--- config.mk ---
export PLATFORM = ihp-sg13g2
export DESIGN_NAME = systolic_pipe
export DESIGN_NICKNAME = d
export VERILOG_FILES = /design/src/rtl/systolic_pipe.sv
export SDC_FILE = /design/constraint.sdc
export NUM_CORES = 1
export LEC_CHECK = 0
export BUFFER_PORTS_ARGS = -buffer_cell sg13g2_buf_4
export CORE_ASPECT_RATIO = 1.25
export CORE_MARGIN = 20
export CORE_UTILIZATION = 50
export CTS_BUF_LIST = sg13g2_buf_4 sg13g2_buf_8 sg13g2_buf_16
export DETAILED_ROUTE_END_ITERATION = 8
export GPL_TIMING_DRIVEN = 1
export PLACE_DENSITY = 0.7
export SYNTH_ARGS = -nofsm -noshare
export SYNTH_HDL_FRONTEND = slang
export SYNTH_SLANG_ARGS = --single-unit
--- constraint.sdc ---
create_clock -name clk -period 1.54 [get_ports clk]
set_input_delay 0.154 -clock clk [delete_from_list [all_inputs] [get_ports clk]]
set_output_delay 0.154 -clock clk [all_outputs]
set_load 0.005 [all_outputs]
--- src/rtl/systolic_pipe.sv ---
// systolic_pipe: ROW x COLUMN systolic array of 1-bit cells with a valid/ready token pipeline.
// Ports:
//   clk, rst_n         clock and synchronous active-low reset
//   in_valid/in_ready  input handshake; in_ready is the global advance
//   inRow, inColumn    boundary bits feeding rows and columns of the array
//   out_valid/out_ready output handshake for the cell (ROW,COLUMN) result
//   out                result bit, forced to 0 while out_valid is low
//   busy               high while any accepted vector is still in flight
module systolic_pipe #(
    parameter int ROW    = 4,
    parameter int COLUMN = 9,
    parameter int MODE   = 0
) (
    input  logic              clk,
    input  logic              rst_n,
    input  logic              in_valid,
    output logic              in_ready,
    input  logic [ROW-1:0]    inRow,
    input  logic [COLUMN-1:0] inColumn,
    output logic              out_valid,
    input  logic              out_ready,
    output logic              out,
    output logic              busy
);
    localparam int L = ROW + COLUMN - 1;
    localparam int M = (MODE > 4 || MODE < 0) ? 0 : MODE;

    logic                   w_adv;
    logic                   w_acc;
    logic [L-1:0]           r_tok;
    logic [ROW:1]           w_rb;
    logic [COLUMN:1]        w_cb;
    logic [ROW:1][COLUMN:1] w_cell;

    function automatic logic f_op(input int i, input int j, input logic a, input logic b);
        return M == 1 ? a & b :
               M == 2 ? a | b :
               M == 3 ? a ^ b :
               M == 4 ? (i == j ? a & b : i < j ? a ^ b : a | b) :
               ~(a | b);
    endfunction

    // The whole pipe moves in lockstep: it advances whenever the output slot is free or being drained.
    assign w_adv     = out_ready | ~out_valid;
    assign w_acc     = in_valid & w_adv;
    assign in_ready  = w_adv;
    assign out_valid = r_tok[L-1];
    assign busy      = |r_tok;
    // Bubbles leave garbage in the data cells, so the result is masked by its token.
    assign out       = out_valid & w_cell[ROW][COLUMN];

    always_ff @(posedge clk)
        if (!rst_n)
            r_tok <= '0;
        else if (w_adv)
            r_tok <= L'({r_tok, w_acc});

    // Column j boundary is delayed j-1 stages so it meets the vector at cell (1,j).
    for (genvar j = 1; j <= COLUMN; j++) begin : g_col
        if (j == 1) begin : g_direct
            assign w_cb[j] = inColumn[0];
        end else begin : g_skew
            localparam int N = j - 1;
            logic [N-1:0] r_sk;
            always_ff @(posedge clk)
                if (!rst_n)
                    r_sk <= '0;
                else if (w_adv)
                    r_sk <= N'({r_sk, inColumn[j-1]});
            assign w_cb[j] = r_sk[N-1];
        end
    end

    for (genvar i = 1; i <= ROW; i++) begin : g_r
        // Row i boundary is delayed i-1 stages so it meets the vector at cell (i,1).
        if (i == 1) begin : g_direct
            assign w_rb[i] = inRow[0];
        end else begin : g_skew
            localparam int N = i - 1;
            logic [N-1:0] r_sk;
            always_ff @(posedge clk)
                if (!rst_n)
                    r_sk <= '0;
                else if (w_adv)
                    r_sk <= N'({r_sk, inRow[i-1]});
            assign w_rb[i] = r_sk[N-1];
        end
        for (genvar j = 1; j <= COLUMN; j++) begin : g_c
            logic w_l;
            logic w_u;
            logic r_q;
            if (j == 1) begin : g_lb
                assign w_l = w_rb[i];
            end else begin : g_li
                assign w_l = w_cell[i][j-1];
            end
            if (i == 1) begin : g_ub
                assign w_u = w_cb[j];
            end else begin : g_ui
                assign w_u = w_cell[i-1][j];
            end
            always_ff @(posedge clk)
                if (!rst_n)
                    r_q <= 1'b0;
                else if (w_adv)
                    r_q <= f_op(i, j, w_l, w_u);
            assign w_cell[i][j] = r_q;
        end
    end
endmodule

==> results of run 1 <==
## repair_timing
item	CTS	global route
hold buffers	15	0
setup buffers	1	0
gates cloned	0	0
endpoints found under the setup margin	1	1
endpoints found under the hold margin	16	0
resized for setup	1	2
## logic make-up after synthesis
family | share of synthesized area
buf+inv | 0.0682
flops | 0.572
mux | 0.210
other cells | 0.000941
simple gates | 0.149
## worst max path at each step
stage,from,to,slack [ns]
after floorplan,r_tok[11],r_tok[1],0.75
after CTS,r_tok[11],in_ready,0.03
after detailed placement,out_ready,g_col[9].g_skew.r_sk[0],0.29
after global routing,r_tok[11],in_ready,0.06
after global placement,out_ready,g_r[3].g_c[8].r_q,0.47
final,r_tok[11],in_ready,0.15
## sequential cells by signal (all words and copies together), names as in the netlist
name / flops
g_r.g_c.w_l: 1
g_r.g_c.r_q: 36
g_r.g_skew.r_sk: 5
r_tok: 12
g_col.g_skew.r_sk: 36
## cell usage in the layout (no fill, tap or decap)
master,netlist,final
and2_1,91,91
buf_1,10,28
buf_16,10,16
buf_2,0,3
buf_4,0,22
buf_8,0,2
dfrbpq_1,90,90
dlygate4sd3_1,0,15
inv_1,0,6
mux2_1,88,88
mux2_2,1,1
nand2b_1,1,1
nand2b_2,1,1
nand3_1,1,1
nor2_1,36,36
nor4_1,3,3
tiehi,1,90
## where the power goes
part | internal [mW] | total [mW] | switching [mW]
Clock | 1.60 | 2.31 | 0.706
Sequential | 3.28 | 3.32 | 0.0451
Combinational | 0.159 | 0.256 | 0.0971
Total | 5.04 | 5.89 | 0.848
## area by class of cell
type                    count  area [um^2]
flip-flops and latches     90         4410
tie cells                  90          653
multi-input cells         222         2770
clock inverters             6         32.7
clock buffers              17          740
fillers                   731         5660
repair buffers             69          827
## through the flow
stage	utilization	worst slack (ns)	cells	hold slack, ns
after floorplan	-	0.747	422	0.336
after global placement	0.556	0.472	454	0.337
after detailed placement	0.557	0.289	455	0.338
after CTS	0.625	0.0278	494	0.123
after global routing	0.625	0.0553	494	0.120
final	0.625	0.147	494	0.134
## routing by layer
layer   GRT usage  up-vias  wire length, um
Metal1          -     1400                -
Metal2      0.144      956             5660
Metal3     0.0792       12             3810
Metal4          0        0               63
Metal5          0        -                0
## critical path: stages (launching register included)
cell and delay [ns]:
dfrbpq_1 0.22, nand2b_2 0.08, buf_8 0.09, buf_2 0.12, buf_4 0.12, buf_1 0.07, buf_4 0.07
==> results.toml, run 1 <==
[pwr]
max-vdd-ir-drop_uv = 5770
powerDensity_nw_per_um2 = 625
power_leakage_nw = 424
power.total_mw = 5.89

[run_status]
status = "complete, but fails checks"
violations = "max-fanout violations"

[timing]
maxSlewViolCount = 0
worst_slew_pin_slew_ns = 0.343
hold_viol_final = 0
setup_viol = 0
fin_worst_skew_ns = 0.00364
fin_tns_setup_ns = 0
fin_crit_ns = 1.39
finalCritPeriodShare = 0.905
max_freq_mhz = 718
slew_headroom = 0.863
rsz0062_at_grt = "no"
drv_fanout = 1

[global_route]
grt_pass1_vias = 2706
track_usage = 0.0541
grt_max_degree = 17
grt_pass1_wl_mm = 16.0
grt_overflow_total = 0
antenna_found_initial = 0

[critical_path]
worstPathRequired_ns = 1.39
r2r-start = "r_tok[11]"
crit_fanout = 8
r2r_setup_slack_ns = 0.42
r2r-end = "g_r[2].g_c[1].r_q"
r2r_cells = 6
setup.worst_path.end_class = "output pin"
cp.arrival_ns = 1.24
critical_path_class = "flop to output pin"
cp-start-kind = "flop"

[clock_network]
clkSlewWorstSetupHoldPaths_ns = 0.04
h-tree-depth = 4
clk_root_buffer_cell = "buf_4"
worstSkewPairLatency_ns = 0.47
cts_buffers = 17
cts_tree = "done"
cts_sinks = 90
clk_path_buf_depth = 2

[hold_path]
hp-class = "input pin to flop"
hold_end = "g_col[9].g_skew.r_sk[5]"
worstHoldPathCells = 5
hp-start = "out_ready"

[place]
dp_hpwl_mm = 6.92
place_congestion = 0.479
placed_cell_area_um2 = 8400
port_buffers = 20

[synth]
syn_inst = 333
seq_area_frac_synth = 0.572
synth_common_cells = "and2_1 (91), dfrbpq_1 (90), mux2_1 (88)"
avgSynthCellArea_um2 = 23.2
ys_ff_latch = 90
synth.distinct_cells = 12
synth_top_area_frac = 0.572
synthFlopType = "dfrbpq_1"
yosys.area.top_type = "dfrbpq_1"
ys_warn_count = 1
netlist_area_um2 = 7710
synth.area.top_cells = "dfrbpq_1 (57%), mux2_1 (21%), and2_1 (11%), buf_16 (5.9%), nor2_1 (3.4%)"
yosysMostFrequentCell = "and2_1"

[cells_and_area]
area_delta_synth_final_pct = 22.3
diodes = 0
fin_area_um2 = 9430
layout.nets = 507
drive_gt1_frac = 0.0911

[floorplan]
rows = 36
fp.dieW_um = 151
taps = 0
start_util = 0.511
dieArea_um2 = 27000
die_h_um = 179
core_um2 = 15100
boundaryPins = 21

[detailed_routing]
routed_wl_mm = 9.54
drt-initial-drc-count = 102
viasPerCell = 4.79
vias = 2368
final_antenna_net_count = 0
drcViolationCount = 0
wl_per_cell_um = 19.3
drt_pass1_iterations = 4

[job]
cap_violations = 0
Note: power is estimated with default switching activity, not from simulation.
==> run 2, diff against run 1 <==
--- a/config.mk
+++ b/config.mk
@@ -6,13 +6,15 @@
 export NUM_CORES = 1
 export LEC_CHECK = 0
 export BUFFER_PORTS_ARGS = -buffer_cell sg13g2_buf_4
+export CELL_PAD_IN_SITES_DETAIL_PLACEMENT = 0
+export CELL_PAD_IN_SITES_GLOBAL_PLACEMENT = 2
 export CORE_ASPECT_RATIO = 1.25
 export CORE_MARGIN = 20
-export CORE_UTILIZATION = 50
+export CORE_UTILIZATION = 48
 export CTS_BUF_LIST = sg13g2_buf_4 sg13g2_buf_8 sg13g2_buf_16
 export DETAILED_ROUTE_END_ITERATION = 8
 export GPL_TIMING_DRIVEN = 1
-export PLACE_DENSITY = 0.7
+export PLACE_DENSITY_LB_ADDON = 0.1
 export SYNTH_ARGS = -nofsm -noshare
 export SYNTH_HDL_FRONTEND = slang
 export SYNTH_SLANG_ARGS = --single-unit
==> results.toml, run 2 (same netlist as run 1, synthesis figures left out) <==
[detailed_routing]
vias = 2344
viasPerCell = 4.77
drt-initial-drc-count = 71
drt_pass1_iterations = 4
final_antenna_net_count = 0
drcViolationCount = 0
routed_wl_mm = 9.39
wl_per_cell_um = 19.1

[critical_path]
cp.arrival_ns = 1.25
crit_fanout = 8
setup.worst_path.end_class = "output pin"
critical_path_class = "flop to output pin"
cp-start-kind = "flop"
worstPathRequired_ns = 1.39

[clock_network]
worstSkewPairLatency_ns = 0.47
cts_buffers = 17
cts_resized = 0
clk_root_buffer_cell = "buf_4"
cts_sinks = 90
cts_setup_buffers = 0
clk_path_buf_depth = 2
cts_tree = "done"
clkSlewWorstSetupHoldPaths_ns = 0.04
postCtsHoldBufs = 15
h-tree-depth = 4

[cells_and_area]
drive_gt1_frac = 0.0978
reg_top3 = "g_col.g_skew.r_sk x36, g_r.g_c.r_q x36, r_tok x12"
final_common_cell = "and2_1"
layout.nets = 504
seqCellArea_um2 = 4410
layout_common_cells = "and2_1 (91), dfrbpq_1 (90), tiehi (90)"
area_delta_synth_final_pct = 21.6
multi_input_area_um2 = 2770
n_fill_cell = 795
diodes = 0

[global_route]
track_usage = 0.0500
grt_max_degree = 17
antenna_found_initial = 0
grt_overflow_total = 0
grt_pass1_vias = 2577
grt_pass1_wl_mm = 15.8

[timing]
setup_ws_ns = 0.137
fin_crit_ns = 1.40
hold_viol_final = 0
fin_tns_setup_ns = 0
maxSlewViolCount = 0
rsz0062_at_grt = "no"
max_freq_mhz = 713
worst_slew_pin_slew_ns = 0.336
fin_worst_skew_ns = 0.0165
setup_viol = 0
drv_fanout = 1
finalCritPeriodShare = 0.911
slew_headroom = 0.866

[pwr]
intPower_mw = 5.04
swShare = 0.143
max-vdd-ir-drop_uv = 4990
power_leakage_nw = 437
power.total_mw = 5.88
pwr-share-clk = 0.392
p_switching_mw = 0.842
powerDensity_nw_per_um2 = 627
p_comb_frac = 0.043
power_frac_seq = 0.565

[floorplan]
fp.dieW_um = 153
start_util = 0.502
taps = 0
die_h_um = 182
core_um2 = 15300
rows = 36
boundaryPins = 21
dieArea_um2 = 27900

[hold_path]
hp-class = "input pin to flop"

[run_status]
status = "complete, but fails checks"
violations = "max-fanout violations"

[place]
place_ws_ns = 0.443
port_buffers = 20
place_congestion = 0.480
dp_hpwl_mm = 6.93

[job]
cap_violations = 0
run 2: cell count changes in the layout (fill, tap and decap cells not counted), sizes merged:
| cell | delta |
|---|---|
| buf | -3 |
run 2: worst max-delay path, cell delays in order, from the launching register on:
cell,delay [ns]
dfrbpq_1,0.23
nand2b_2,0.14
buf_2,0.16
buf_2,0.16
buf_4,0.10
run 2: final cells by class:
type                            count  area share
Multi-Input combinational cell    222       0.295
Timing Repair Buffer               66      0.0828
Sequential cell                    90       0.470
Clock inverter                      6     0.00348
Clock buffer                       17      0.0789
Tie cell                           90      0.0696
run 2: power by group through the flow:
stage | registers (mW) | clock network, mW | logic [mW]
floorplan | 3.34 | 0 | 0.179
global placement | 3.36 | 0 | 0.228
detailed placement | 3.36 | 0 | 0.229
CTS | 3.33 | 2.36 | 0.255
global route | 3.33 | 2.45 | 0.287
finish | 3.32 | 2.30 | 0.254
run 2: routing by layer:
metal | routed length [um] | track usage
Metal5 | 0 | 0
Metal3 | 3900 | 0.0761
Metal4 | 7 | 0
Metal2 | 5490 | 0.130
run 2: worst paths after layout:
check | slack (ns) | depth (start not counted) | end | start
worst min-delay path | 0.12 | 4 | r_tok[6] | out_ready
worst min register to register | 0.37 | 2 | g_col[6].g_skew.r_sk[3] | g_col[6].g_skew.r_sk[2]
worst max register to register | 0.48 | 5 | r_tok[4] | r_tok[11]
worst max-delay path | 0.14 | 4 | in_ready | r_tok[11]
run 2: stage by stage:
step,instance area [um^2],cells,util,hold slack [ns]
after CTS,9380,491,0.611,0.105
after global routing,9380,491,0.611,0.121
final,9380,491,0.611,0.116
after global placement,8360,453,0.545,0.341
after detailed placement,8360,453,0.545,0.344
after floorplan,8360,422,-,0.336
==> run 3, diff against run 2 <==
--- a/config.mk
+++ b/config.mk
@@ -14,7 +14,9 @@
 export CTS_BUF_LIST = sg13g2_buf_4 sg13g2_buf_8 sg13g2_buf_16
 export DETAILED_ROUTE_END_ITERATION = 8
 export GPL_TIMING_DRIVEN = 1
+export MAX_ROUTING_LAYER = Metal4
 export PLACE_DENSITY_LB_ADDON = 0.1
+export REMOVE_ABC_BUFFERS = 1
 export SYNTH_ARGS = -nofsm -noshare
 export SYNTH_HDL_FRONTEND = slang
 export SYNTH_SLANG_ARGS = --single-unit
==> results.toml, run 3 (same netlist as run 1, synthesis figures left out) <==
[critical_path]
setup.worst_path.end_class = "output pin"
path_delay_family = "buffers and inverters"
cp-start-kind = "flop"
crit_slowest_cell = "dfrbpq_1"
crit_fanout = 8
critical_path_class = "flop to output pin"
crit_chain = "nand2b_2, buf_1, buf_4"
cp.arrival_ns = 1.19
worstPathRequired_ns = 1.39
max_stage_delay_ns = 0.22
cp_num_buf_inv = 2
r2r_setup_slack_ns = 0.39

[floorplan]
die_h_um = 182
dieArea_um2 = 27900
rows = 36
core_um2 = 15300
fp.dieW_um = 153
taps = 0
boundaryPins = 21
start_util = 0.502

[clock_network]
cts_resized = 0
cts_sinks = 90
clkSlewWorstSetupHoldPaths_ns = 0.04
cts_tree = "done"
clk_path_buf_depth = 2
cts_buffers = 17
clk_root_buffer_cell = "buf_4"
worstSkewPairLatency_ns = 0.46
h-tree-depth = 4

[global_route]
antenna_found_initial = 0
grt_max_degree = 17
track_usage = 0.0686
grt_pass1_vias = 2589
grt_overflow_total = 0
grt_pass1_wl_mm = 15.6

[detailed_routing]
drt_pass1_iterations = 4
final_antenna_net_count = 0
viasPerCell = 4.69
drt-initial-drc-count = 84
drcViolationCount = 0
routed_wl_mm = 9.24
vias = 2311
wl_per_cell_um = 18.7

[run_status]
violations = "max-fanout violations"
status = "complete, but fails checks"

[timing]
hold_viol_final = 0
setup_viol = 0
max_freq_mhz = 746
worst_slew_pin_slew_ns = 0.336
finalCritPeriodShare = 0.871
fin_worst_skew_ns = 0.00600
fin_tns_setup_ns = 0
fin_crit_ns = 1.34
rsz0062_at_grt = "no"
slew_headroom = 0.866
maxSlewViolCount = 0
drv_fanout = 1

[pwr]
p_switching_mw = 0.834
pwr-share-clk = 0.391
swShare = 0.142
power_leakage_nw = 437
intPower_mw = 5.04
p_comb_frac = 0.043
power.total_mw = 5.87
powerDensity_nw_per_um2 = 626
power_frac_seq = 0.566
max-vdd-ir-drop_uv = 6510

[cells_and_area]
drive_gt1_frac = 0.0913
final_common_cell = "and2_1"
layout.nets = 506
reg_top3 = "g_col.g_skew.r_sk x36, g_r.g_c.r_q x36, r_tok x12"
stdcell_count = 493
diodes = 0
area_delta_synth_final_pct = 21.8
layout_common_cells = "and2_1 (91), dfrbpq_1 (90), tiehi (90)"

[hold_path]
hp-class = "input pin to flop"

[place]
dp_hpwl_mm = 6.80
place_congestion = 0.598
dp_cells = 455
port_buffers = 20

[job]
cap_violations = 0
==> run 3: per-layer routing <==
layer   global-route usage  routed length [um]
Metal4                   0                  68
Metal2               0.132                5390
Metal3              0.0727                3790
Metal5                   -                   0
==> run 3: per-stage QoR <==
stage | util | worst slack [ns] | hold WS (ns) | area, um^2
final | 0.612 | 0.199 | 0.160 | 9390
after global routing | 0.612 | 0.0559 | 0.155 | 9390
after CTS | 0.612 | 0.136 | 0.153 | 9390
after detailed placement | 0.545 | 0.355 | 0.341 | 8370
after global placement | 0.545 | 0.368 | 0.340 | 8370
after floorplan | - | -0.243 | 0.241 | 7830
==> run 3: power by group through the flow <==
| stage | logic (mW) | registers [mW] | clock network (mW) |
|---|---|---|---|
| finish | 0.255 | 3.32 | 2.30 |
| floorplan | 0.163 | 3.34 | 0 |
| CTS | 0.255 | 3.33 | 2.34 |
| global route | 0.285 | 3.33 | 2.44 |
| global placement | 0.222 | 3.36 | 0 |
| detailed placement | 0.229 | 3.36 | 0 |
==> run 3: worst paths after layout <==
check,from,to,cells past startpoint
setup / recovery,r_tok[11],in_ready,3
hold / removal,out_ready,r_tok[11],5
setup reg to reg,r_tok[11],g_col[6].g_skew.r_sk[0],5
hold reg to reg,r_tok[10],r_tok[11],2
==> run 3: what timing repair did <==
action / in CTS / in global routing
hold endpoints to repair: 25 / 0
hold buffers: 15 / 0
setup buffers: 0 / 0
==> run 3: area by class of cell <==
cell class                 count  area [um^2]
sequential                    90         4410
tie                           90          653
fill                         770         5960
clock buffer                  17          740
timing repair buffer          68          786
clock inverter                 6         32.7
multi-input combinational    222         2770
==> run 3: worst reg2reg max path: cells and delay by family (launching register included) <==
family / cells / stage delay [ns]
AND/OR/NAND/NOR: 2 / 0.25
flip-flops: 1 / 0.22
multiplexers: 1 / 0.17
buffers and inverters: 2 / 0.38
